<file path="src/rtl/axi4_lite_reg_pkg.sv">
// Shared types, response codes and helpers for the AXI4-Lite register bank.
package axi4_lite_reg_pkg;

  // Upper bound on bank size; the type map is widened to this for lookup.
  localparam int unsigned MAX_REGS = 256;

  typedef enum logic [1:0] {
    REG_RW   = 2'd0,
    REG_RO   = 2'd1,
    REG_CMD  = 2'd2,
    REG_RSVD = 2'd3
  } reg_type_t;

  localparam logic [1:0] AXI_RESP_OKAY   = 2'b00;
  localparam logic [1:0] AXI_RESP_SLVERR = 2'b10;

  // Width of the register index field; a one-register bank still gets one bit.
  function automatic int unsigned idx_width(input int unsigned nr);
    return (nr > 1) ? $clog2(nr) : 1;
  endfunction

  // Type of register idx from the packed 2-bit-per-register type map.
  function automatic reg_type_t get_reg_type(input logic [2*MAX_REGS-1:0] types,
                                             input int unsigned          idx);
    return reg_type_t'(types[2*idx +: 2]);
  endfunction

endpackage

</file>
<file path="src/rtl/axi4_lite_reg_bank_if.sv">
// AXI4-Lite bus bundle between the interconnect master and the register bank.
interface axi4_lite_reg_bank_if #(
  parameter int ADDR_W = 12,
  parameter int DATA_W = 32
);
  logic [ADDR_W-1:0]   awaddr;
  logic                awvalid;
  logic                awready;
  logic [DATA_W-1:0]   wdata;
  logic [DATA_W/8-1:0] wstrb;
  logic                wvalid;
  logic                wready;
  logic [1:0]          bresp;
  logic                bvalid;
  logic                bready;
  logic [ADDR_W-1:0]   araddr;
  logic                arvalid;
  logic                arready;
  logic [DATA_W-1:0]   rdata;
  logic [1:0]          rresp;
  logic                rvalid;
  logic                rready;

  modport master (
    output awaddr, awvalid, wdata, wstrb, wvalid, bready, araddr, arvalid, rready,
    input  awready, wready, bresp, bvalid, arready, rdata, rresp, rvalid
  );

  modport slave (
    input  awaddr, awvalid, wdata, wstrb, wvalid, bready, araddr, arvalid, rready,
    output awready, wready, bresp, bvalid, arready, rdata, rresp, rvalid
  );
endinterface

</file>
<file path="src/rtl/axi4_lite_reg_decode.sv">
// Combinational address decode: byte address -> register index, type, mapped flag.
module axi4_lite_reg_decode
  import axi4_lite_reg_pkg::*;
#(
  parameter int                          AXI_DATA_WIDTH_P = 32,
  parameter int                          AXI_ADDR_WIDTH_P = 12,
  parameter int                          NR_OF_REGS_P     = 16,
  parameter logic [2*NR_OF_REGS_P-1:0]   REG_TYPES_P      = '0
) (
  input  logic [AXI_ADDR_WIDTH_P-1:0]           i_addr,
  output logic [idx_width(NR_OF_REGS_P)-1:0]    o_idx,
  output logic                                  o_mapped,
  output reg_type_t                             o_type
);
  localparam int unsigned IDX_W_C    = idx_width(NR_OF_REGS_P);
  localparam int unsigned ADDR_LSB_C = $clog2(AXI_DATA_WIDTH_P / 8);
  localparam logic [2*MAX_REGS-1:0] TYPES_EXT_C = (2*MAX_REGS)'(REG_TYPES_P);

  // Slice the index, look up its type, and reject out-of-range or reserved slots.
  always_comb begin
    // NOTE: every output is assigned unconditionally first, so no latch can be inferred.
    o_idx    = i_addr[ADDR_LSB_C +: IDX_W_C];
    o_type   = get_reg_type(TYPES_EXT_C, 32'(o_idx));
    o_mapped = ((i_addr >> (ADDR_LSB_C + IDX_W_C)) == '0) &&
               (32'(o_idx) < 32'(NR_OF_REGS_P)) &&
               (o_type != REG_RSVD);
  end
endmodule

</file>
<file path="src/rtl/axi4_lite_reg_bank.sv">
// Parametrised AXI4-Lite register bank with RW, RO and CMD (pulse) registers.
module axi4_lite_reg_bank
  import axi4_lite_reg_pkg::*;
#(
  parameter int                                          AXI_DATA_WIDTH_P = 32,
  parameter int                                          AXI_ADDR_WIDTH_P = 12,
  parameter int                                          NR_OF_REGS_P     = 16,
  parameter logic [2*NR_OF_REGS_P-1:0]                   REG_TYPES_P      = '0,
  parameter logic [NR_OF_REGS_P*AXI_DATA_WIDTH_P-1:0]    RESET_VALUES_P   = '0
) (
  input  logic                                        i_clk,
  input  logic                                        i_rst,
  axi4_lite_reg_bank_if.slave                         s_axi,
  output logic [NR_OF_REGS_P*AXI_DATA_WIDTH_P-1:0]    o_cr_regs,
  input  logic [NR_OF_REGS_P*AXI_DATA_WIDTH_P-1:0]    i_sr_regs,
  output logic [NR_OF_REGS_P-1:0]                     o_cmd_pulse
);
  localparam int unsigned DW_C     = AXI_DATA_WIDTH_P;
  localparam int unsigned STRB_W_C = DW_C / 8;
  localparam int unsigned IDX_W_C  = idx_width(NR_OF_REGS_P);
  localparam logic [2*MAX_REGS-1:0] TYPES_EXT_C = (2*MAX_REGS)'(REG_TYPES_P);

  logic                        r_en;
  logic                        r_aw_full;
  logic [AXI_ADDR_WIDTH_P-1:0] r_aw_addr;
  logic                        r_w_full;
  logic [DW_C-1:0]             r_w_data;
  logic [STRB_W_C-1:0]         r_w_strb;
  logic                        r_bvalid;
  logic [1:0]                  r_bresp;
  logic                        r_rvalid;
  logic [1:0]                  r_rresp;
  logic [DW_C-1:0]             r_rdata;
  logic [DW_C-1:0]             r_cr [NR_OF_REGS_P];
  logic [NR_OF_REGS_P-1:0]     r_cmd_pulse;

  logic                        w_aw_hs, w_w_hs, w_ar_hs, w_exec;
  logic [AXI_ADDR_WIDTH_P-1:0] w_wr_addr;
  logic [DW_C-1:0]             w_wr_data, w_wr_mask, w_rd_data;
  logic [STRB_W_C-1:0]         w_wr_strb;
  logic [IDX_W_C-1:0]          w_wr_idx, w_rd_idx;
  logic                        w_wr_mapped, w_rd_mapped;
  reg_type_t                   w_wr_type, w_rd_type;
  logic [1:0]                  w_rd_resp;

  // Ready is held low through reset and for the reset cycle itself via r_en.
  assign s_axi.awready = r_en & ~r_aw_full;
  assign s_axi.wready  = r_en & ~r_w_full;
  assign s_axi.arready = r_en & ~r_rvalid;
  assign s_axi.bvalid  = r_bvalid;
  assign s_axi.bresp   = r_bresp;
  assign s_axi.rvalid  = r_rvalid;
  assign s_axi.rresp   = r_rresp;
  assign s_axi.rdata   = r_rdata;
  assign o_cmd_pulse   = r_cmd_pulse;

  assign w_aw_hs = s_axi.awvalid & s_axi.awready;
  assign w_w_hs  = s_axi.wvalid  & s_axi.wready;
  assign w_ar_hs = s_axi.arvalid & s_axi.arready;

  // A channel arriving this cycle bypasses its empty hold so the write lands next cycle.
  assign w_wr_addr = r_aw_full ? r_aw_addr : s_axi.awaddr;
  assign w_wr_data = r_w_full  ? r_w_data  : s_axi.wdata;
  assign w_wr_strb = r_w_full  ? r_w_strb  : s_axi.wstrb;
  assign w_exec    = (r_aw_full | w_aw_hs) & (r_w_full | w_w_hs) & ~r_bvalid;

  axi4_lite_reg_decode #(
    .AXI_DATA_WIDTH_P (AXI_DATA_WIDTH_P),
    .AXI_ADDR_WIDTH_P (AXI_ADDR_WIDTH_P),
    .NR_OF_REGS_P     (NR_OF_REGS_P),
    .REG_TYPES_P      (REG_TYPES_P)
  ) u_aw_decode (
    .i_addr   (w_wr_addr),
    .o_idx    (w_wr_idx),
    .o_mapped (w_wr_mapped),
    .o_type   (w_wr_type)
  );

  axi4_lite_reg_decode #(
    .AXI_DATA_WIDTH_P (AXI_DATA_WIDTH_P),
    .AXI_ADDR_WIDTH_P (AXI_ADDR_WIDTH_P),
    .NR_OF_REGS_P     (NR_OF_REGS_P),
    .REG_TYPES_P      (REG_TYPES_P)
  ) u_ar_decode (
    .i_addr   (s_axi.araddr),
    .o_idx    (w_rd_idx),
    .o_mapped (w_rd_mapped),
    .o_type   (w_rd_type)
  );

  // Expand byte strobes into a bit mask and flatten the register array.
  always_comb begin
    w_wr_mask = '0;
    o_cr_regs = '0;
    for (int b = 0; b < int'(STRB_W_C); b++) w_wr_mask[8*b +: 8] = {8{w_wr_strb[b]}};
    for (int i = 0; i < NR_OF_REGS_P; i++) o_cr_regs[i*DW_C +: DW_C] = r_cr[i];
  end

  // Read data mux: RW -> control value, RO -> status input, CMD -> 0, unmapped -> SLVERR.
  always_comb begin
    w_rd_data = '0;
    w_rd_resp = AXI_RESP_SLVERR;
    if (w_rd_mapped) begin
      w_rd_resp = AXI_RESP_OKAY;
      case (w_rd_type)
        REG_RW:  w_rd_data = r_cr[w_rd_idx];
        REG_RO:  w_rd_data = i_sr_regs[w_rd_idx*DW_C +: DW_C];
        default: w_rd_data = '0;
      endcase
    end
  end

  // Channel control: hold flags, B and R response registers.
  always_ff @(posedge i_clk) begin
    // NOTE: non-blocking assignments keep every flop sampling pre-edge values.
    if (i_rst) begin
      r_en      <= 1'b0;
      r_aw_full <= 1'b0;
      r_w_full  <= 1'b0;
      r_bvalid  <= 1'b0;
      r_bresp   <= AXI_RESP_OKAY;
      r_rvalid  <= 1'b0;
      r_rresp   <= AXI_RESP_OKAY;
      r_rdata   <= '0;
    end else begin
      r_en <= 1'b1;
      if (w_exec)       r_aw_full <= 1'b0;
      else if (w_aw_hs) r_aw_full <= 1'b1;
      if (w_exec)       r_w_full  <= 1'b0;
      else if (w_w_hs)  r_w_full  <= 1'b1;
      if (w_exec) begin
        r_bvalid <= 1'b1;
        r_bresp  <= (w_wr_mapped && w_wr_type != REG_RO) ? AXI_RESP_OKAY : AXI_RESP_SLVERR;
      end else if (s_axi.bready) begin
        r_bvalid <= 1'b0;
      end
      if (w_ar_hs) begin
        r_rvalid <= 1'b1;
        r_rresp  <= w_rd_resp;
        r_rdata  <= w_rd_data;
      end else if (s_axi.rready) begin
        r_rvalid <= 1'b0;
      end
    end
  end

  // Payload capture into the one-entry holds.
  always_ff @(posedge i_clk) begin
    // NOTE: payload holds have no reset; the full flags decide whether they are meaningful.
    if (w_aw_hs) r_aw_addr <= s_axi.awaddr;
    if (w_w_hs) begin
      r_w_data <= s_axi.wdata;
      r_w_strb <= s_axi.wstrb;
    end
  end

  // Register array: RW byte-lane updates, CMD one-cycle load plus pulse.
  always_ff @(posedge i_clk) begin
    for (int i = 0; i < NR_OF_REGS_P; i++) begin
      if (i_rst) begin
        r_cr[i]        <= (get_reg_type(TYPES_EXT_C, i) == REG_RW) ? RESET_VALUES_P[i*DW_C +: DW_C] : '0;
        r_cmd_pulse[i] <= 1'b0;
      end else begin
        r_cmd_pulse[i] <= 1'b0;
        if (get_reg_type(TYPES_EXT_C, i) == REG_CMD) r_cr[i] <= '0;
        if (w_exec && w_wr_mapped && w_wr_idx == IDX_W_C'(i)) begin
          case (w_wr_type)
            REG_RW:  r_cr[i] <= (r_cr[i] & ~w_wr_mask) | (w_wr_data & w_wr_mask);
            REG_CMD: begin
              r_cr[i]        <= w_wr_data & w_wr_mask;
              r_cmd_pulse[i] <= 1'b1;
            end
            default: ;
          endcase
        end
      end
    end
  end
endmodule
</file>
<file path="src/flat_wrapper.sv">
// flat-port wrapper written by rule: the top's interface ports become plain ports
module axi4_lite_reg_bank_flat import axi4_lite_reg_pkg::*;
#(
  parameter int                                          AXI_DATA_WIDTH_P = 32,
  parameter int                                          AXI_ADDR_WIDTH_P = 12,
  parameter int                                          NR_OF_REGS_P     = 16,
  parameter logic [2*NR_OF_REGS_P-1:0]                   REG_TYPES_P      = '0,
  parameter logic [NR_OF_REGS_P*AXI_DATA_WIDTH_P-1:0]    RESET_VALUES_P   = '0
)
  (i_clk, i_rst, o_cr_regs, i_sr_regs, o_cmd_pulse, s_axi_awaddr, s_axi_awvalid, s_axi_wdata, s_axi_wstrb, s_axi_wvalid, s_axi_bready, s_axi_araddr, s_axi_arvalid, s_axi_rready, s_axi_awready, s_axi_wready, s_axi_bresp, s_axi_bvalid, s_axi_arready, s_axi_rdata, s_axi_rresp, s_axi_rvalid);
  axi4_lite_reg_bank_if s_axi_i ();
  input  logic i_clk;
  input  logic i_rst;
  output logic [NR_OF_REGS_P*AXI_DATA_WIDTH_P-1:0] o_cr_regs;
  input  logic [NR_OF_REGS_P*AXI_DATA_WIDTH_P-1:0] i_sr_regs;
  output logic [NR_OF_REGS_P-1:0] o_cmd_pulse;
  input wire logic [$bits(s_axi_i.awaddr)-1:0] s_axi_awaddr;
  input wire logic [$bits(s_axi_i.awvalid)-1:0] s_axi_awvalid;
  input wire logic [$bits(s_axi_i.wdata)-1:0] s_axi_wdata;
  input wire logic [$bits(s_axi_i.wstrb)-1:0] s_axi_wstrb;
  input wire logic [$bits(s_axi_i.wvalid)-1:0] s_axi_wvalid;
  input wire logic [$bits(s_axi_i.bready)-1:0] s_axi_bready;
  input wire logic [$bits(s_axi_i.araddr)-1:0] s_axi_araddr;
  input wire logic [$bits(s_axi_i.arvalid)-1:0] s_axi_arvalid;
  input wire logic [$bits(s_axi_i.rready)-1:0] s_axi_rready;
  output wire logic [$bits(s_axi_i.awready)-1:0] s_axi_awready;
  output wire logic [$bits(s_axi_i.wready)-1:0] s_axi_wready;
  output wire logic [$bits(s_axi_i.bresp)-1:0] s_axi_bresp;
  output wire logic [$bits(s_axi_i.bvalid)-1:0] s_axi_bvalid;
  output wire logic [$bits(s_axi_i.arready)-1:0] s_axi_arready;
  output wire logic [$bits(s_axi_i.rdata)-1:0] s_axi_rdata;
  output wire logic [$bits(s_axi_i.rresp)-1:0] s_axi_rresp;
  output wire logic [$bits(s_axi_i.rvalid)-1:0] s_axi_rvalid;
  assign s_axi_i.awaddr = s_axi_awaddr;
  assign s_axi_i.awvalid = s_axi_awvalid;
  assign s_axi_i.wdata = s_axi_wdata;
  assign s_axi_i.wstrb = s_axi_wstrb;
  assign s_axi_i.wvalid = s_axi_wvalid;
  assign s_axi_i.bready = s_axi_bready;
  assign s_axi_i.araddr = s_axi_araddr;
  assign s_axi_i.arvalid = s_axi_arvalid;
  assign s_axi_i.rready = s_axi_rready;
  assign s_axi_awready = s_axi_i.awready;
  assign s_axi_wready = s_axi_i.wready;
  assign s_axi_bresp = s_axi_i.bresp;
  assign s_axi_bvalid = s_axi_i.bvalid;
  assign s_axi_arready = s_axi_i.arready;
  assign s_axi_rdata = s_axi_i.rdata;
  assign s_axi_rresp = s_axi_i.rresp;
  assign s_axi_rvalid = s_axi_i.rvalid;
  axi4_lite_reg_bank #(.AXI_DATA_WIDTH_P(AXI_DATA_WIDTH_P), .AXI_ADDR_WIDTH_P(AXI_ADDR_WIDTH_P), .NR_OF_REGS_P(NR_OF_REGS_P), .REG_TYPES_P(REG_TYPES_P), .RESET_VALUES_P(RESET_VALUES_P)) u_core (.i_clk(i_clk), .i_rst(i_rst), .s_axi(s_axi_i), .o_cr_regs(o_cr_regs), .i_sr_regs(i_sr_regs), .o_cmd_pulse(o_cmd_pulse));
endmodule
</file>
<file path="config.mk">
export PLATFORM = ihp-sg13g2
export DESIGN_NAME = axi4_lite_reg_bank_flat
export DESIGN_NICKNAME = d
export VERILOG_FILES = /design/src/rtl/axi4_lite_reg_pkg.sv /design/src/rtl/axi4_lite_reg_bank_if.sv /design/src/rtl/axi4_lite_reg_decode.sv /design/src/rtl/axi4_lite_reg_bank.sv /design/src/flat_wrapper.sv
export SDC_FILE = /design/constraint.sdc
export NUM_CORES = 1
export LEC_CHECK = 0
export BUFFER_PORTS_ARGS = -buffer_cell sg13g2_buf_2
export CORE_AREA = 22 22 374 377
export CTS_CLUSTER_SIZE = 4
export DETAILED_ROUTE_END_ITERATION = 16
export DIE_AREA = 0 0 396 399
export PLACE_DENSITY = 0.79
export SLEW_MARGIN = 20
export SYNTH_ARGS = -nofsm -noshare
export SYNTH_HDL_FRONTEND = slang
export SYNTH_SLANG_ARGS = --single-unit
</file>
<file path="constraint.sdc">
create_clock -name i_clk -period 1.5 [get_ports i_clk]
set_input_delay 0 -clock i_clk [delete_from_list [all_inputs] [get_ports i_clk]]
set_output_delay 0 -clock i_clk [all_outputs]
set_load 0.005 [all_outputs]
</file>
<file path="ihp-sg13g2_excerpts/config.mk">
# From ihp-sg13g2/config.mk (excerpt)
# A value set with ?= is a default, which the design's own settings replace.
export DONT_USE_CELLS += \
sg13g2_lgcp_1 \
sg13g2_sighold \
sg13g2_slgcp_1 \
sg13g2_dfrbp_2
export MIN_ROUTING_LAYER    ?= Metal2
export MAX_ROUTING_LAYER    ?= Metal5
</file>
<file path="ihp-sg13g2_excerpts/tech.lef">
# From ihp-sg13g2/lef/sg13g2_tech.lef (excerpt)
LAYER Metal1
  TYPE ROUTING ;
  DIRECTION HORIZONTAL ;
  PITCH 0.42 ;
  WIDTH 0.16 ;
END Metal1
LAYER Metal2
  TYPE ROUTING ;
  DIRECTION VERTICAL ;
  PITCH 0.48 ;
  WIDTH 0.20 ;
END Metal2
LAYER Metal3
  TYPE ROUTING ;
  DIRECTION HORIZONTAL ;
  PITCH 0.42 ;
  WIDTH 0.20 ;
END Metal3
LAYER Metal4
  TYPE ROUTING ;
  DIRECTION VERTICAL ;
  PITCH 0.48 ;
  WIDTH 0.20 ;
END Metal4
LAYER Metal5
  TYPE ROUTING ;
  DIRECTION HORIZONTAL ;
  PITCH 0.42 ;
  WIDTH 0.20 ;
END Metal5
# From ihp-sg13g2/lef/sg13g2_stdcell.lef (excerpt)
SITE CoreSite
  CLASS CORE ;
  SIZE 0.48 BY 3.78 ;
END CoreSite
</file>
<file path="ihp-sg13g2_excerpts/setRC.tcl">
# From ihp-sg13g2/setRC.tcl (excerpt)
# kohm/um and pF/um, for estimates until the routed wires are extracted.
set_layer_rc -layer Metal2 -resistance 2.53519E-03 -capacitance 1.69121E-04
set_layer_rc -layer Metal3 -resistance 1.54329E-03 -capacitance 1.82832E-04
set_layer_rc -layer Metal4 -resistance 6.31424E-04 -capacitance 1.66454E-04
set_layer_rc -layer Metal5 -resistance 6.84051E-04 -capacitance 8.57431E-05
set_wire_rc -signal -resistance 2.07259E-03 -capacitance 1.73072E-04
set_wire_rc -clock -resistance 2.48603E-03 -capacitance 1.44812E-04
</file>
<file path="ihp-sg13g2_excerpts/cells.lib">
/* Parts of the Liberty data used for synthesis and timing (excerpt, values as in the source). It
   holds, for a selection of cell families, the type with the most total area after synthesis of the
   first run. It also covers part of the worst setup path after layout of the first run. Some of
   that path's arcs have their delay table, with only the index points near the path's slews and
   loads. Where several tables fit an arc's edges, the slowest sets its delay; tables that set no
   delay on this path are left out. Other cells, attributes and tables are omitted. */
/* ihp-sg13g2/lib/sg13g2_stdcell_typ_1p20V_25C.lib */
library (sg13g2_stdcell_typ_1p20V_25C) {
  delay_model : table_lookup;
  capacitive_load_unit (1,pf);
  leakage_power_unit : "1pW";
  time_unit : "1ns";
  voltage_unit : "1V";
  input_threshold_pct_fall : 50;
  input_threshold_pct_rise : 50;
  nom_temperature : 25;
  nom_voltage : 1.2;
  output_threshold_pct_fall : 50;
  output_threshold_pct_rise : 50;
  slew_lower_threshold_pct_fall : 20;
  slew_lower_threshold_pct_rise : 20;
  slew_upper_threshold_pct_fall : 80;
  slew_upper_threshold_pct_rise : 80;
  operating_conditions (sg13g2_stdcell_typ_1p20V_25C) {
    process : 1;
    temperature : 25;
    voltage : 1.2;
  }
  lu_table_template (TIMING_DELAY_7x7ds1) {
    variable_1 : input_net_transition;
    variable_2 : total_output_net_capacitance;
  }
  cell (sg13g2_a221oi_1) {
    area : 14.5152;
    pin (Y) {
      direction : "output";
      function : "!((A1*A2)+(B1*B2)+C1)";
      max_capacitance : 0.3;
      timing () {
        related_pin : "A1";
        timing_sense : negative_unate;
        timing_type : combinational;
        when : "(A2 * B1 * !B2 * !C1)";
        cell_rise (TIMING_DELAY_7x7ds1) {
          index_1 ("0.0186, 0.0966, 0.174");
          index_2 ("0.001, 0.0234");
          values ( \
            "0.10679, 0.30735", \
            "0.135137, 0.3378", \
            "0.154811, 0.360753" \
          );
        }
      }
    }
    pin (A1) {
      direction : "input";
      capacitance : 0.00296655;
    }
    pin (A2) {
      direction : "input";
      capacitance : 0.00300247;
    }
    pin (B1) {
      direction : "input";
      capacitance : 0.00292453;
    }
    pin (B2) {
      direction : "input";
      capacitance : 0.00302059;
    }
    pin (C1) {
      direction : "input";
      capacitance : 0.0028559;
    }
  }
  cell (sg13g2_buf_16) {
    area : 45.36;
    pin (X) {
      direction : "output";
      function : "A";
      max_capacitance : 4.8;
      timing () {
        related_pin : "A";
        timing_sense : positive_unate;
        timing_type : combinational;
        cell_rise (TIMING_DELAY_7x7ds1) {
          index_1 ("0.0186, 0.0966, 0.174");
          index_2 ("0.001, 0.3744, 0.624");
          values ( \
            "0.0559696, 0.129942, 0.174003", \
            "0.09361, 0.168776, 0.212744", \
            "0.118026, 0.195208, 0.238981" \
          );
        }
      }
    }
    pin (A) {
      direction : "input";
      capacitance : 0.0170499;
    }
  }
  cell (sg13g2_dfrbpq_1) {
    area : 48.9888;
    cell_leakage_power : 510.516;
    pin (Q) {
      direction : "output";
      function : "IQ";
      max_capacitance : 0.3;
    }
    pin (CLK) {
      direction : "input";
      capacitance : 0.00276968;
    }
    pin (D) {
      direction : "input";
      capacitance : 0.00141962;
    }
    pin (RESET_B) {
      direction : "input";
      capacitance : 0.00508666;
    }
    ff (IQ,IQN) {
      clear : "RESET_B'";
      clocked_on : "CLK";
      next_state : "D";
    }
  }
  cell (sg13g2_dfrbpq_2) {
    area : 50.8032;
    pin (Q) {
      direction : "output";
      function : "IQ";
      max_capacitance : 0.6;
      timing () {
        related_pin : "CLK";
        timing_sense : non_unate;
        timing_type : rising_edge;
        cell_fall (TIMING_DELAY_7x7ds1) {
          index_1 ("0.0186, 0.0966");
          index_2 ("0.001, 0.0468");
          values ( \
            "0.166796, 0.229169", \
            "0.204373, 0.266674" \
          );
        }
      }
    }
    pin (CLK) {
      direction : "input";
      capacitance : 0.00277906;
    }
    pin (D) {
      direction : "input";
      capacitance : 0.00142328;
    }
    pin (RESET_B) {
      direction : "input";
      capacitance : 0.00513072;
    }
    ff (IQ,IQN) {
      clear : "RESET_B'";
      clocked_on : "CLK";
      next_state : "D";
    }
  }
  cell (sg13g2_nand2b_1) {
    area : 9.072;
    cell_leakage_power : 128.618;
    pin (Y) {
      direction : "output";
      function : "!(!A_N*B)";
      max_capacitance : 0.3;
    }
    pin (A_N) {
      direction : "input";
      capacitance : 0.00224218;
    }
    pin (B) {
      direction : "input";
      capacitance : 0.00302537;
    }
  }
  cell (sg13g2_nand3_1) {
    area : 9.072;
    pin (Y) {
      direction : "output";
      function : "!(A*B*C)";
      max_capacitance : 0.3;
      timing () {
        related_pin : "A";
        timing_sense : negative_unate;
        timing_type : combinational;
        cell_fall (TIMING_DELAY_7x7ds1) {
          index_1 ("0.0966, 0.174, 0.3294");
          index_2 ("0.001, 0.0234, 0.039");
          values ( \
            "0.0694206, 0.217081, 0.310674", \
            "0.0856332, 0.252329, 0.347774", \
            "0.108146, 0.311207, 0.416124" \
          );
        }
      }
    }
    pin (A) {
      direction : "input";
      capacitance : 0.00287977;
    }
    pin (B) {
      direction : "input";
      capacitance : 0.00300949;
    }
    pin (C) {
      direction : "input";
      capacitance : 0.00297917;
    }
  }
  cell (sg13g2_nor2b_1) {
    area : 9.072;
    cell_leakage_power : 130.258;
    pin (Y) {
      direction : "output";
      function : "!(A+!B_N)";
      max_capacitance : 0.3;
    }
    pin (A) {
      direction : "input";
      capacitance : 0.00292348;
    }
    pin (B_N) {
      direction : "input";
      capacitance : 0.00226593;
    }
  }
  cell (sg13g2_o21ai_1) {
    area : 9.072;
    cell_leakage_power : 126.64;
    pin (Y) {
      direction : "output";
      function : "!((A1+A2)*B1)";
      max_capacitance : 0.3;
    }
    pin (A1) {
      direction : "input";
      capacitance : 0.00337155;
    }
    pin (A2) {
      direction : "input";
      capacitance : 0.0033406;
    }
    pin (B1) {
      direction : "input";
      capacitance : 0.00320963;
    }
  }
}
</file>
Word level (Yosys, flattened, before mapping)

Memories as Yosys holds them, arrays and structs flattened.
Cells that the tools add are included.

Register bits: 105
Memory bits (writable): 512
Output and inout port bits: 569
Logic and storage cells: 288
Memories: 1

Equal/unequal tests: 20
Shift operators: 3
Multiplexer cells: 144
Bitwise gates (word level): 80
Reduce and logical (&&, ||, !) cells: 28

Memory list:

| memory      | words | bits a word | rd ports | clocked after Yosys merged registers in | wr ports | line                     | RTL |
|---|---|---|---|---|---|---|---|
| u_core.r_cr | 16    | 32          | 17       | 0                                       | 16       | axi4_lite_reg_bank.sv:34 | `logic [DW_C-1:0] r_cr [NR_OF_REGS_P];` |

Operator list:

| kind                                                        | count |
|---|---|
| two-way mux 32 bit                                          | 34 |
| variable part select 512 x 6 -> 2 bit, first input constant | 2 |
| bitwise AND 32 bit                                          | 17 |
| bitwise OR 32 bit                                           | 16 |
| variable part select 512 x 10 -> 32 bit                     | 1 |
| two-way mux 1 bit                                           | 105 |
| one-hot mux 32 bit (2 select lines)                         | 1 |
| bitwise OR 1 bit                                            | 34 |
| == test 4 bit, second input constant                        | 8 |
| NOT 32 bit                                                  | 1 |
| zero test 12 bit                                            | 2 |
| logical AND 1 bit                                           | 20 |
| == test 4 x 3 -> 1 bit, second input constant               | 4 |
| two-way mux 12 bit                                          | 1 |
| bitwise AND 1 bit                                           | 8 |
| == test 4 x 2 -> 1 bit, second input constant               | 2 |
| == test 4 x 1 -> 1 bit, second input constant               | 1 |
| zero test 2 bit                                             | 2 |
| zero test 4 bit                                             | 1 |
| two-way mux 2 bit                                           | 2 |
| two-way mux 4 bit                                           | 1 |
| != test 2 bit, second input constant                        | 2 |
| NOT 1 bit                                                   | 4 |
| nonzero test 2 bit                                          | 2 |
| other kinds (4)                                             | 4 |

Logic depth before layout (Yosys ltp)

Gate-level depths: netlist of the first run.

Word-level depth: 13
Depth in mapped cells: 12
Mapped depth without buffers: 5

Modules after synthesis

Synthesis of the first run repeated with hierarchy kept, for this count alone.

Cells, all modules: 3430
Area, all modules: 63032.8 µm²

Modules (own cells, without submodules):

| module               | times used | cells an instance | area each (µm²) | seq. area each (µm²) |
|---|---|---|---|---|
| axi4_lite_reg_bank   | 1          | 3412              | 62869.5         | 30128.1 |
| axi4_lite_reg_decode | 2          | 9                 | 81.6            | 0.0 |

Worst setup path before layout of the first run

Ideal clock, no wire load.

Path kind: register -> register
From: reg u_core.r_en
To: mem u_core.r_cr[2][3] in the netlist's numbering
Library setup time: 0.127 ns
Arrival time: 1.237 ns
Data required time: 1.373 ns
Path slack: 0.136 ns
Stages on the path, launching flop included: 13
Period minus slack after synthesis: 1.364 ns
Path through: dfrbpq_1 > buf_8 > a21o_2 > buf_8 > nand4_1 > buf_4 > a21o_1 > buf_4 > buf_8 > or2_1 > buf_8 > buf_16 > o21ai_1

RTL lines:

| element                | line                      | RTL |
|---|---|---|
| start, declared        | axi4_lite_reg_bank.sv:23  | `logic r_en;` |
| start signal, assigned | axi4_lite_reg_bank.sv:117 | `r_en <= 1'b0;` |
| start signal, assigned | axi4_lite_reg_bank.sv:126 | `r_en <= 1'b1;` |
| end, declared          | axi4_lite_reg_bank.sv:34  |  |

Use of the excerpt's cells after synthesis of the first run

Cells by type:

| cell                          | count | area (µm²) |
|---|---|---|
| dfrbpq_1                      | 597   | 29246.3 |
| o21ai_1                       | 912   | 8273.7 |
| nor2b_1                       | 483   | 4381.8 |
| nand2b_1                      | 227   | 2059.3 |
| buf_16                        | 12    | 544.3 |
| a221oi_1                      | 34    | 493.5 |
| nand3_1                       | 40    | 362.9 |
| types not in the excerpt (29) | 1104  | 12545.3 |
| all cells                     | 3409  | 57907.1 |

Slew, load and delay along the final worst setup path of the first run

Loads are pin plus wire capacitance. Wire resistance can move a delay away from a plain table lookup.

Path kind: register -> register
Clock arrival at the launching flip-flop: 0.3992 ns

Arcs:

| cell     | arc    | edge in and out | wire delay to the input (ns) | input slew (ns) | output load (pF) | arc delay (ns) |
|---|---|---|---|---|---|---|
| dfrbpq_2 | CLK->Q | rise->fall      | 0.0000                       | 0.0215          | 0.0117           | 0.1827 |
| nor4_2   | A->Y   | fall->rise      | 0.0001                       | 0.0313          | 0.0070           | 0.1514 |
| nand3_1  | A->Y   | rise->fall      | 0.0001                       | 0.1204          | 0.0061           | 0.1094 |
| buf_4    | A->X   | fall->fall      | 0.0001                       | 0.0870          | 0.0471           | 0.1268 |
| buf_1    | A->X   | fall->fall      | 0.0017                       | 0.0508          | 0.0052           | 0.0767 |
| a221oi_1 | A1->Y  | fall->rise      | 0.0000                       | 0.0266          | 0.0204           | 0.2834 |
| buf_8    | A->X   | rise->rise      | 0.0002                       | 0.3094          | 0.1039           | 0.1887 |
| buf_16   | A->X   | rise->rise      | 0.0103                       | 0.0755          | 0.0590           | 0.0944 |
| nor2b_2  | B_N->Y | rise->rise      | 0.0027                       | 0.0303          | 0.0124           | 0.1181 |
| a21o_1   | B1->X  | rise->rise      | 0.0002                       | 0.0691          | 0.0033           | 0.0819 |

Arrival time: 1.8282 ns
Data required time: 1.7859 ns
Path slack: -0.0423 ns

==> impl_metrics.csv, run 1 <==
group,metric,value,unit
clocking,root_buffer,"buf_16",
status,status,"complete, but fails checks",
drt,routedWlPerCell,40.5,um
critical_path,rr_startpoint,"u_core.r_aw_addr[9]",
critical_path,worst_setup_path_end_kind,"flip-flop",
critical_path,path_cells,"nor4_2 > nand3_1 > buf_4 > buf_1 > a221oi_1 > buf_8 > buf_16 > nor2b_2 > a21o_1",
sta,finalHoldViolations,0,
synth,syn_inst,3409,
clocking,cts_tree,"done",
pwr,finalPower,52.3,mW
cells_and_area,nFillCells,5292,
drt,vias,33855,
sta,setup_ws,-42.3,ps
placement,place_congestion,0.635,
floorplan,die_area,158000,um2
cells_and_area,layout-drive-gt1-share,24.4,%
critical_path,rr_worst_depth,9,
critical_path,crit_family,"buffers and inverters",
clocking,clk_latency,400,ps
sta,fmax,648,MHz
hold_path,min_to,"u_core.r_w_strb[3]",
clocking,htree_num_levels,5,
floorplan,start_util,46.8,%
synth,ys_seq_area_share,50.5,%
critical_path,crit_buf_inv,4,
critical_path,worst_setup_path_start_kind,"flip-flop",
synth,synth_flop_cell,"dfrbpq_1",
floorplan,die_x,396,um
sta,min_period_over_period,103,%
floorplan,fp.coreArea,124000,um2
clocking,cts_inserted_buffers,199,
clocking,cts_sinks,597,
synth,synth_cell_types,36,
critical_path,r2r_slack,-40,ps
floorplan,n_tap_cell,0,
sta,finalClockSkew,9.94,ps
status,violations,"fanout limit, setup timing",
clocking,cts.reportedPaths.clkPinSlew,20,ps
critical_path,max_stage_delay,280,ps
floorplan,io_pins,1148,
hold_path,min-delay-start,"s_axi_wstrb[3]",
clocking,clockBufferDepth,4,
placement,dp_slack,-316,ps
critical_path,cp_data_arrival_time,1830,ps
pwr,p_per_area,629,nW/um2
drt,first_pass_iters,5,
synth,yosysTopAreaCell,"dfrbpq_1",
grt,overflow,0,
cells_and_area,instances_no_fill,5237,
critical_path,worstReg2RegEnd,"u_core.r_cr[9][25]",
synth,netlist_area,57900,um2
hold_path,hp-class,"input port to flip-flop",
placement,io_buffers,613,
drt,drtIter0Drc,3318,
floorplan,fp-row-count,93,
hold_path,worstHoldPathCells,4,
grt,track_usage,16.4,%
pwr,leakage,3380,nW
grt,grt_max_degree,17,
synth,synth_top_area_share,50.5,%
cells_and_area,areaGrowthSynthToFinish,43.6,%
critical_path,path_class,"flip-flop to flip-flop",
sta,setup_violations,16,
sta,drv_fanout,1,
sta,tightest_slew,586,ps
critical_path,crit_fanout,8,
cells_and_area,final_net_count,5805,
pwr,peakVddDrop,17.7,mV
sta,slew_viol_final,0,
synth,syn_avg_cell_area,17.0,um2
drt,vias_per_cell,6.46,
synth,yosysWarnings,1,
sta,period_minus_slack,1540,ps
critical_path,worst_path_max_delay_cell,"a221oi_1",
grt,antenna_found_initial,0,
run,cap_violations,0,
drt,antenna_left,0,
synth,synth_seq_cells,597,
grt,grt_pass1_wl,284000,um
sta,grt_setup_unrepaired,"true",
sta,maxSlewHeadroom,76.6,%
drt,drc,0,
placement,dpl.cell_count,4907,
floorplan,die_h,399,um
grt,grt_pass1_vias,31795,
drt,routed_wirelength,212000,um
critical_path,required,1790,ps
placement,dpl.hpwl,162000,um
synth,ys_top_cells_by_area,"dfrbpq_1 (51%), o21ai_1 (14%), nor2b_1 (7.6%), nand2b_1 (3.6%), a21o_1 (3.2%)",
sta,fin_hold_ws,103,ps
-- how the worst max path moves through the flow --
stage	start	cells past startpoint	to	slack, ps
detailed placement	u_core.r_en	9	u_core.s_axi.rdata[22]	-320
global route	u_core.r_aw_addr[9]	9	u_core.r_cr[9][22]	-140
finish	u_core.r_aw_addr[9]	9	u_core.r_cr[9][25]	-40
CTS	u_core.r_aw_full	9	u_core.r_cr[9][29]	0.3
floorplan	u_core.r_en	12	u_core.r_cr[2][3]	140
global placement	u_core.r_en	9	u_core.s_axi.rdata[22]	-260
-- layer usage --
layer,up-vias,wire (um),GRT usage (%)
Metal5,-,2670,0.315
Metal4,175,16400,1.26
Metal3,2327,107000,30.6
Metal2,15944,86300,33.6
Metal1,15409,-,-
-- synthesized netlist by cell type (all sizes together) (3+ instances only) --
cell type	count
nor3	47
a22oi	130
o21ai	912
nand4	5
or2	13
nor2	34
nand3	40
mux2	51
nand2b	227
a221oi	34
nor4	3
and3	3
nand3b	6
nand2	65
nor2b	483
mux4	32
buf	413
inv	6
and2	90
dfrbpq	597
a21o	146
a21oi	69
-- timing repair --
| item | 4_1_cts | 5_1_grt |
|---|---|---|
| resized for setup | 23 | 176 |
| setup buffers | 7 | 50 |
| pin swaps | 12 | 81 |
| endpoints found under the setup margin | 397 | 468 |
| hold buffers | 64 | 0 |
| endpoints found under the hold margin | 118 | 0 |
-- layout make-up --
type | instances | area (um2) | share of cell area [%]
inverter | 6 | 34.5 | 0.0415
antenna | 1 | 5.44 | 0.00655
tie | 615 | 4460 | 5.37
clock buffer | 209 | 9480 | 11.4
clock inverter | 2 | 12.7 | 0.0153
multi-input combinational | 2391 | 24200 | 29.2
sequential | 597 | 29300 | 35.2
timing repair buffer | 1416 | 15700 | 18.8
-- sequential cells by signal (all words and copies together), names as in the netlist --
signal	count
u_core.r_cr	512
u_core.r_w_data	32
u_core.s_axi.rdata	32
u_core.r_aw_addr	10
u_core.r_w_strb	4
u_core.r_aw_full	1
u_core.r_en	1
u_core.r_w_full	1
u_core.s_axi.bresp	1
u_core.s_axi.bvalid	1
u_core.s_axi.rresp	1
u_core.s_axi.rvalid	1
-- power breakdown --
group | internal, mW | switching (mW)
registers | 21.9 | 0.116
logic | 1.07 | 1.75
clock network | 20.2 | 7.26
-- placed cells by master (no fill, tap or decap), types with 6 or more instances in the layout --
cell / instances
o21ai_1: 912
buf_2: 735
tiehi: 597
dfrbpq_1: 592
nor2b_1: 473
buf_1: 356
buf_16: 228
nand2b_1: 220
a21o_1: 141
buf_4: 134
a22oi_1: 130
buf_8: 108
and2_1: 87
dlygate4sd3_1: 64
nand2_1: 56
a21oi_1: 54
mux2_1: 50
nand3_1: 40
nor3_1: 37
a221oi_1: 34
mux4_1: 32
nor2_1: 29
tielo: 18
a21oi_2: 15
or2_1: 13
nor3_2: 10
nor2b_2: 10
nand2_2: 9
nand2b_2: 7
inv_1: 6
nand3b_1: 6
-- cell families (layout without fill, tap and decap cells) --
family	after synthesis	after routing	synth area share, %
muxes	83	83	3.70
DFF	597	597	50.5
and+or+nand+nor	1017	1017	15.8
buffers and inverters	419	1633	8.01
AOI/OAI and AO/OA	1291	1291	22.0
other	2	616	0.0251
-- through the flow --
stage	area, um2	util (%)	TNS (ps)
floorplan	62400	-	0
global placement	70700	57.2	-6330
detailed placement	70700	57.2	-15160
CTS	81400	65.8	0
global route	83100	67.2	-13150
finish	83100	67.2	-235
-- tightest hold or removal path: cells and delay by family --
kind	cells	cell delay [ps]
buffers and inverters	3	330
muxes	1	130
Power figures use the tool's default switching activity.
==> run 2: changes to the inputs <==
- SETUP_SLACK_MARGIN: not set -> 0.1
==> run 2 against run 1 <==
The flow still finishes with violations (fanout limit, setup timing); routed wire length grew 14%; combinational power grew 8.1%; hold slack lost 11 ps; clock power is essentially flat.
==> impl_metrics.csv, run 2 (synthesis results as in run 1) <==
group,metric,value,unit
status,status,"complete, but fails checks",
status,violations,"fanout limit, setup timing",
clocking,cts.reportedPaths.clkPinSlew,20,ps
cells_and_area,final_core_util,70.4,%
clocking,cts_inserted_buffers,199,
sta,setup_violations,186,
critical_path,path_cells,"buf_8 > mux2_1 > nand4_1 > a21o_1 > buf_8 > buf_8 > buf_16 > buf_16 > o21ai_1 > o21ai_1",
grt,grt_use_metal4,1.67,%
grt,busiest_layer,"Metal2",
cells_and_area,design_area,87100,um2
drt,metal2Wirelength,95600,um
clocking,clk_latency,420,ps
drt,routed_wirelength,242000,um
critical_path,worst_setup_path_start_kind,"flip-flop",
cells_and_area,layout-drive-gt1-share,26.5,%
sta,grt_setup_unrepaired,"true",
drt,routedWlPerCell,45.5,um
sta,period_minus_slack,1680,ps
placement,placed_cell_area,70700,um2
critical_path,crit_buf_inv,5,
grt,grt_pass1_wl,296000,um
run,cap_violations,0,
drt,wl_metal3,112000,um
sta,min_period_over_period,112,%
floorplan,fp-row-count,93,
floorplan,n_tap_cell,0,
placement,dpl.hpwl,162000,um
critical_path,worstReg2RegEnd,"u_core.r_cr[3][21]",
critical_path,worst_setup_path_end_kind,"flip-flop",
floorplan,io_pins,1148,
sta,finalHoldViolations,0,
grt,track_usage,17.1,%
cells_and_area,largest_register,"u_core.r_cr",
sta,fin_hold_ws,92.3,ps
drt,drtIter0Drc,4742,
pwr,leakage,3310,nW
critical_path,crit_family,"compound AO/OA/AOI/OAI gates",
drt,vias,37521,
cells_and_area,mostFrequentLayoutCells,"o21ai_1 (912), buf_2 (738), tiehi (597), dfrbpq_1 (592), nor2b_1 (469)",
sta,maxSlewHeadroom,75.5,%
critical_path,critPathMostFrequentCell,"buf_8",
critical_path,r2r_slack,-180,ps
critical_path,worst_path_max_delay_cell,"dfrbpq_2",
critical_path,max_stage_delay,200,ps
cells_and_area,nFillCells,4651,
cells_and_area,areaGrowthSynthToFinish,50.4,%
critical_path,rr_startpoint,"u_core.r_w_full",
drt,drc,0,
cells_and_area,multi_input_area,24500,um2
hold_path,worstHoldPathCells,4,
critical_path,rr_worst_depth,10,
pwr,sw_frac_of_total,18.3,%
critical_path,path_class,"flip-flop to flip-flop",
grt,grtUsagemetal3,30.7,%
drt,antenna_left,0,
pwr,peakVddDrop,48.8,mV
drt,dr_wl_metal4,29800,um
pwr,p_per_area,607,nW/um2
drt,vias_per_cell,7.04,
hold_path,min_to,"u_core.r_w_strb[3]",
grt,metal2_usage,35.8,%
clocking,cts_tree,"done",
pwr,p_switching,9.68,mW
sta,setup_ws,-177,ps
grt,grt_pass1_vias,32428,
cells_and_area,largest_reg_flops,512,
cells_and_area,regArea,29300,um2
floorplan,die_h,399,um
cells_and_area,final_common_cell,"o21ai_1",
hold_path,hp-class,"input port to flip-flop",
grt,overflow,0,
sta,tightest_slew,614,ps
clocking,htree_num_levels,5,
placement,io_buffers,613,
critical_path,crit_fanout,8,
pwr,pwr-share-clk,52.6,%
sta,fmax,596,MHz
hold_path,min-delay-start,"s_axi_wstrb[3]",
grt,antenna_found_initial,0,
sta,drv_fanout,1,
grt,grt_max_degree,17,
drt,first_pass_iters,7,
pwr,p_comb_share,5.8,%
critical_path,required,1760,ps
critical_path,cp_data_arrival_time,1940,ps
sta,slew_viol_final,0,
pwr,p_seq_share,41.6,%
floorplan,die_x,396,um
cells_and_area,final_net_count,5895,
sta,finalClockSkew,17.9,ps
pwr,p_int,43.2,mW
clocking,clockBufferDepth,4,
clocking,root_buffer,"buf_16",
floorplan,fp.coreArea,124000,um2
floorplan,die_area,158000,um2
placement,place_congestion,0.635,
floorplan,start_util,46.8,%
clocking,cts_sinks,597,
[run 2: routing by layer]
layer,up-vias,part of all wire (%)
Metal1,15582,-
Metal2,17770,39
Metal3,3857,46
Metal4,312,12
Metal5,-,2.0
[run 2: worst reg2reg max path: stages, from the launching register on]
cell and delay [ps]:
dfrbpq_2 200, buf_8 100, mux2_1 160, nand4_1 200, a21o_1 190, buf_8 120, buf_8 100, buf_16 70
buf_16 80, o21ai_1 180, o21ai_1 140
[run 2: power groups by stage]
stage,registers (mW),clock network [mW],logic (mW)
floorplan,22.1,0,1.52
global placement,22.1,0,2.35
detailed placement,22.1,0,2.40
CTS,22.0,27.3,2.64
global route,22.0,28.4,3.20
finish,22.0,27.8,3.06
[run 2: worst max path at each step]
stage,from,to,slack (ps),cells past startpoint
floorplan,u_core.r_en,u_core.r_cr[2][3],140,12
global placement,u_core.r_en,u_core.s_axi.rdata[22],-260,9
detailed placement,u_core.r_en,u_core.s_axi.rdata[22],-320,9
CTS,u_core.r_en,u_core.s_axi.rdata[22],40,10
global route,u_core.r_aw_addr[8],u_core.r_cr[5][4],-250,10
finish,u_core.r_w_full,u_core.r_cr[3][21],-180,10
[run 2: final cells by class]
cell class | instances | share of cell area [%]
diodes | 2 | 0.0125
repair buffers | 1506 | 22.2
tie cells | 615 | 5.12
clock buffers | 209 | 10.9
flip-flops and latches | 597 | 33.6
inverters | 6 | 0.0396
clock inverters | 2 | 0.0146
multi-input cells | 2391 | 28.1
[run 2: per-stage QoR]
stage	TNS, ps	setup slack, ps	total power, mW	cells
floorplan	0	136	23.6	4022
global placement	-6330	-263	24.5	4906
detailed placement	-15160	-316	24.5	4907
CTS	0	40.1	51.9	5238
global route	-26330	-246	53.6	5326
finish	-5360	-177	52.9	5328
[run 2: timing repair]
action                                 CTS  global route
setup endpoints to repair              541           547
endpoints found under the hold margin  113             0
pin swaps                              158           197
setup buffers                           57            88
hold buffers                            63             0
resized for setup                      199           274
==> run 3: changes to the inputs <==
- CORE_AREA: 22 22 374 377 -> 17 17 373 376
- DIE_AREA: 0 0 396 399 -> 0 0 390 393
- PLACE_DENSITY: 0.79 -> 0.77
- clock period: 1.5 -> 2.2 ns (I/O delays scaled with it)
==> run 3 against run 2 <==
The flow finishes with violations (fanout limit); clock power is 33% lower; worst setup slack better by 360 ps; sequential power fell by 32%; register-to-register slack improved by 360 ps; final area decreased by 10%; global-route usage down 0.96 points; non-clock buffer count down 276; critical path depth decreased by 2; cell count shrank 5.2%; first-iteration DRC count down 41%; largest power group unchanged.
==> impl_metrics.csv, run 3 (synthesis results as in run 1) <==
group,metric,value,unit
drt,routed_wirelength,197000,um
sta,fmax,495,MHz
critical_path,r2r_slack,180,ps
clocking,cts.reportedPaths.clkPinSlew,20,ps
drt,first_pass_iters,5,
floorplan,die_x,390,um
clocking,cts_sinks,597,
critical_path,rr_startpoint,"u_core.r_aw_full",
sta,maxSlewHeadroom,73.7,%
cells_and_area,mostFrequentLayoutCells,"o21ai_1 (912), buf_2 (683), dfrbpq_1 (597), tiehi (597), nor2b_1 (483)",
drt,routedWlPerCell,38.9,um
pwr,leakage,3680,nW
sta,setup_violations,0,
critical_path,max_stage_delay,380,ps
pwr,peakVddDrop,20.9,mV
grt,track_usage,16.1,%
floorplan,die_h,393,um
clocking,cts_tree,"done",
drt,vias,31332,
clocking,clockBufferDepth,4,
status,status,"complete, but fails checks",
drt,drtIter0Drc,2783,
critical_path,critPathMostFrequentCell,"buf_1",
grt,grt_pass1_wl,271000,um
grt,metal2_usage,31.9,%
floorplan,fp-row-count,94,
placement,dpl.hpwl,158000,um
critical_path,path_cells,"buf_1 > buf_1 > buf_1 > a21o_1 > nand2_1 > buf_1 > o21ai_1 > o21ai_1",
grt,grt_use_metal4,0.719,%
placement,dpl.cell_count,4769,
cells_and_area,largest_reg_flops,512,
sta,finalClockSkew,20.1,ps
drt,drc,0,
cells_and_area,areaGrowthSynthToFinish,35.2,%
drt,antenna_left,0,
critical_path,worstSetupStartpoint,"u_core.r_aw_full",
cells_and_area,antenna_cells,0,
sta,period_minus_slack,2020,ps
sta,finalHoldViolations,0,
grt,antenna_found_initial,0,
cells_and_area,largest_register,"u_core.r_cr",
drt,vias_per_cell,6.20,
grt,grt_pass1_vias,30508,
clocking,root_buffer,"buf_16",
cells_and_area,final_net_count,5619,
floorplan,start_util,45.8,%
critical_path,worst_path_max_delay_cell,"nand2_1",
sta,fin_hold_ws,80.7,ps
sta,min_period_over_period,91.9,%
floorplan,io_pins,1148,
sta,grt_setup_unrepaired,"true",
placement,place_congestion,0.624,
clocking,htree_num_levels,5,
critical_path,path_class,"flip-flop to flip-flop",
grt,busiest_layer,"Metal2",
grt,grt_max_degree,17,
placement,io_buffers,613,
grt,grtUsagemetal3,31.4,%
critical_path,worst_setup_path_start_kind,"flip-flop",
floorplan,n_tap_cell,0,
critical_path,crit_fanout,8,
clocking,clk_latency,410,ps
grt,overflow,0,
hold_path,hp-class,"input port to flip-flop",
cells_and_area,final_core_util,62.0,%
run,cap_violations,0,
sta,setup_tns,0,ps
critical_path,cp_data_arrival_time,2290,ps
hold_path,min-delay-start,"s_axi_wstrb[3]",
critical_path,required,2470,ps
cells_and_area,final_common_cell,"o21ai_1",
cells_and_area,layout-drive-gt1-share,18.8,%
floorplan,die_area,153000,um2
sta,drv_fanout,1,
pwr,p_per_area,452,nW/um2
floorplan,fp.coreArea,126000,um2
status,violations,"fanout limit",
critical_path,worst_setup_path_end_kind,"flip-flop",
sta,tightest_slew,659,ps
clocking,cts_inserted_buffers,199,
sta,slew_viol_final,0,
cells_and_area,instances_no_fill,5050,
run 3: worst paths after layout:
check                        end  cells past startpoint
max           u_core.r_cr[12][0]                      8
min           u_core.r_cr[3][25]                      4
max reg2reg   u_core.r_cr[12][0]                      8
min reg2reg  u_core.r_w_data[27]                      1
run 3: worst max-delay path: cells and delay by family (launching register included):
family / cells / cell delay, ps
simple gates: 1 / 380
buf+inv: 4 / 780
compound gates: 3 / 470
flops: 1 / 260
run 3: area by class of cell:
type	instances	area [um2]
clock buffer	209	9480
clock inverter	2	12.7
fill	6106	48100
inverter	6	34.5
multi-input combinational	2391	24000
sequential	597	29200
tie	615	4460
timing repair buffer	1230	11000
run 3: report_power, final:
| part | internal [mW] | switching [mW] | total (mW) |
|---|---|---|---|
| logic | 0.596 | 1.12 | 1.72 |
| registers | 14.9 | 0.0741 | 15.0 |
| clock network | 13.8 | 4.94 | 18.7 |
| total | 29.3 | 6.13 | 35.4 |
run 3: per-stage QoR:
| step | cell area, um2 | worst slack, ps | total power [mW] |
|---|---|---|---|
| finish | 78300 | 178 | 35.4 |
| global route | 78300 | 45.1 | 35.9 |
| CTS | 78200 | 155 | 35.2 |
| detailed placement | 67700 | 168 | 16.6 |
| global placement | 67700 | 215 | 16.6 |
| floorplan | 62400 | 836 | 16.1 |
run 3: routing by layer:
metal	wire, um	vias up
Metal4	9800	79
Metal3	106000	1436
Metal1	-	15032
Metal5	1500	-
Metal2	79500	14785
run 3: timing repair:
item                                    4_1_cts  5_1_grt
hold endpoints to repair                     65        0
resized for setup                             0       17
endpoints found under the setup margin        0      161
hold buffers                                 66        0
setup buffers                                 0        4
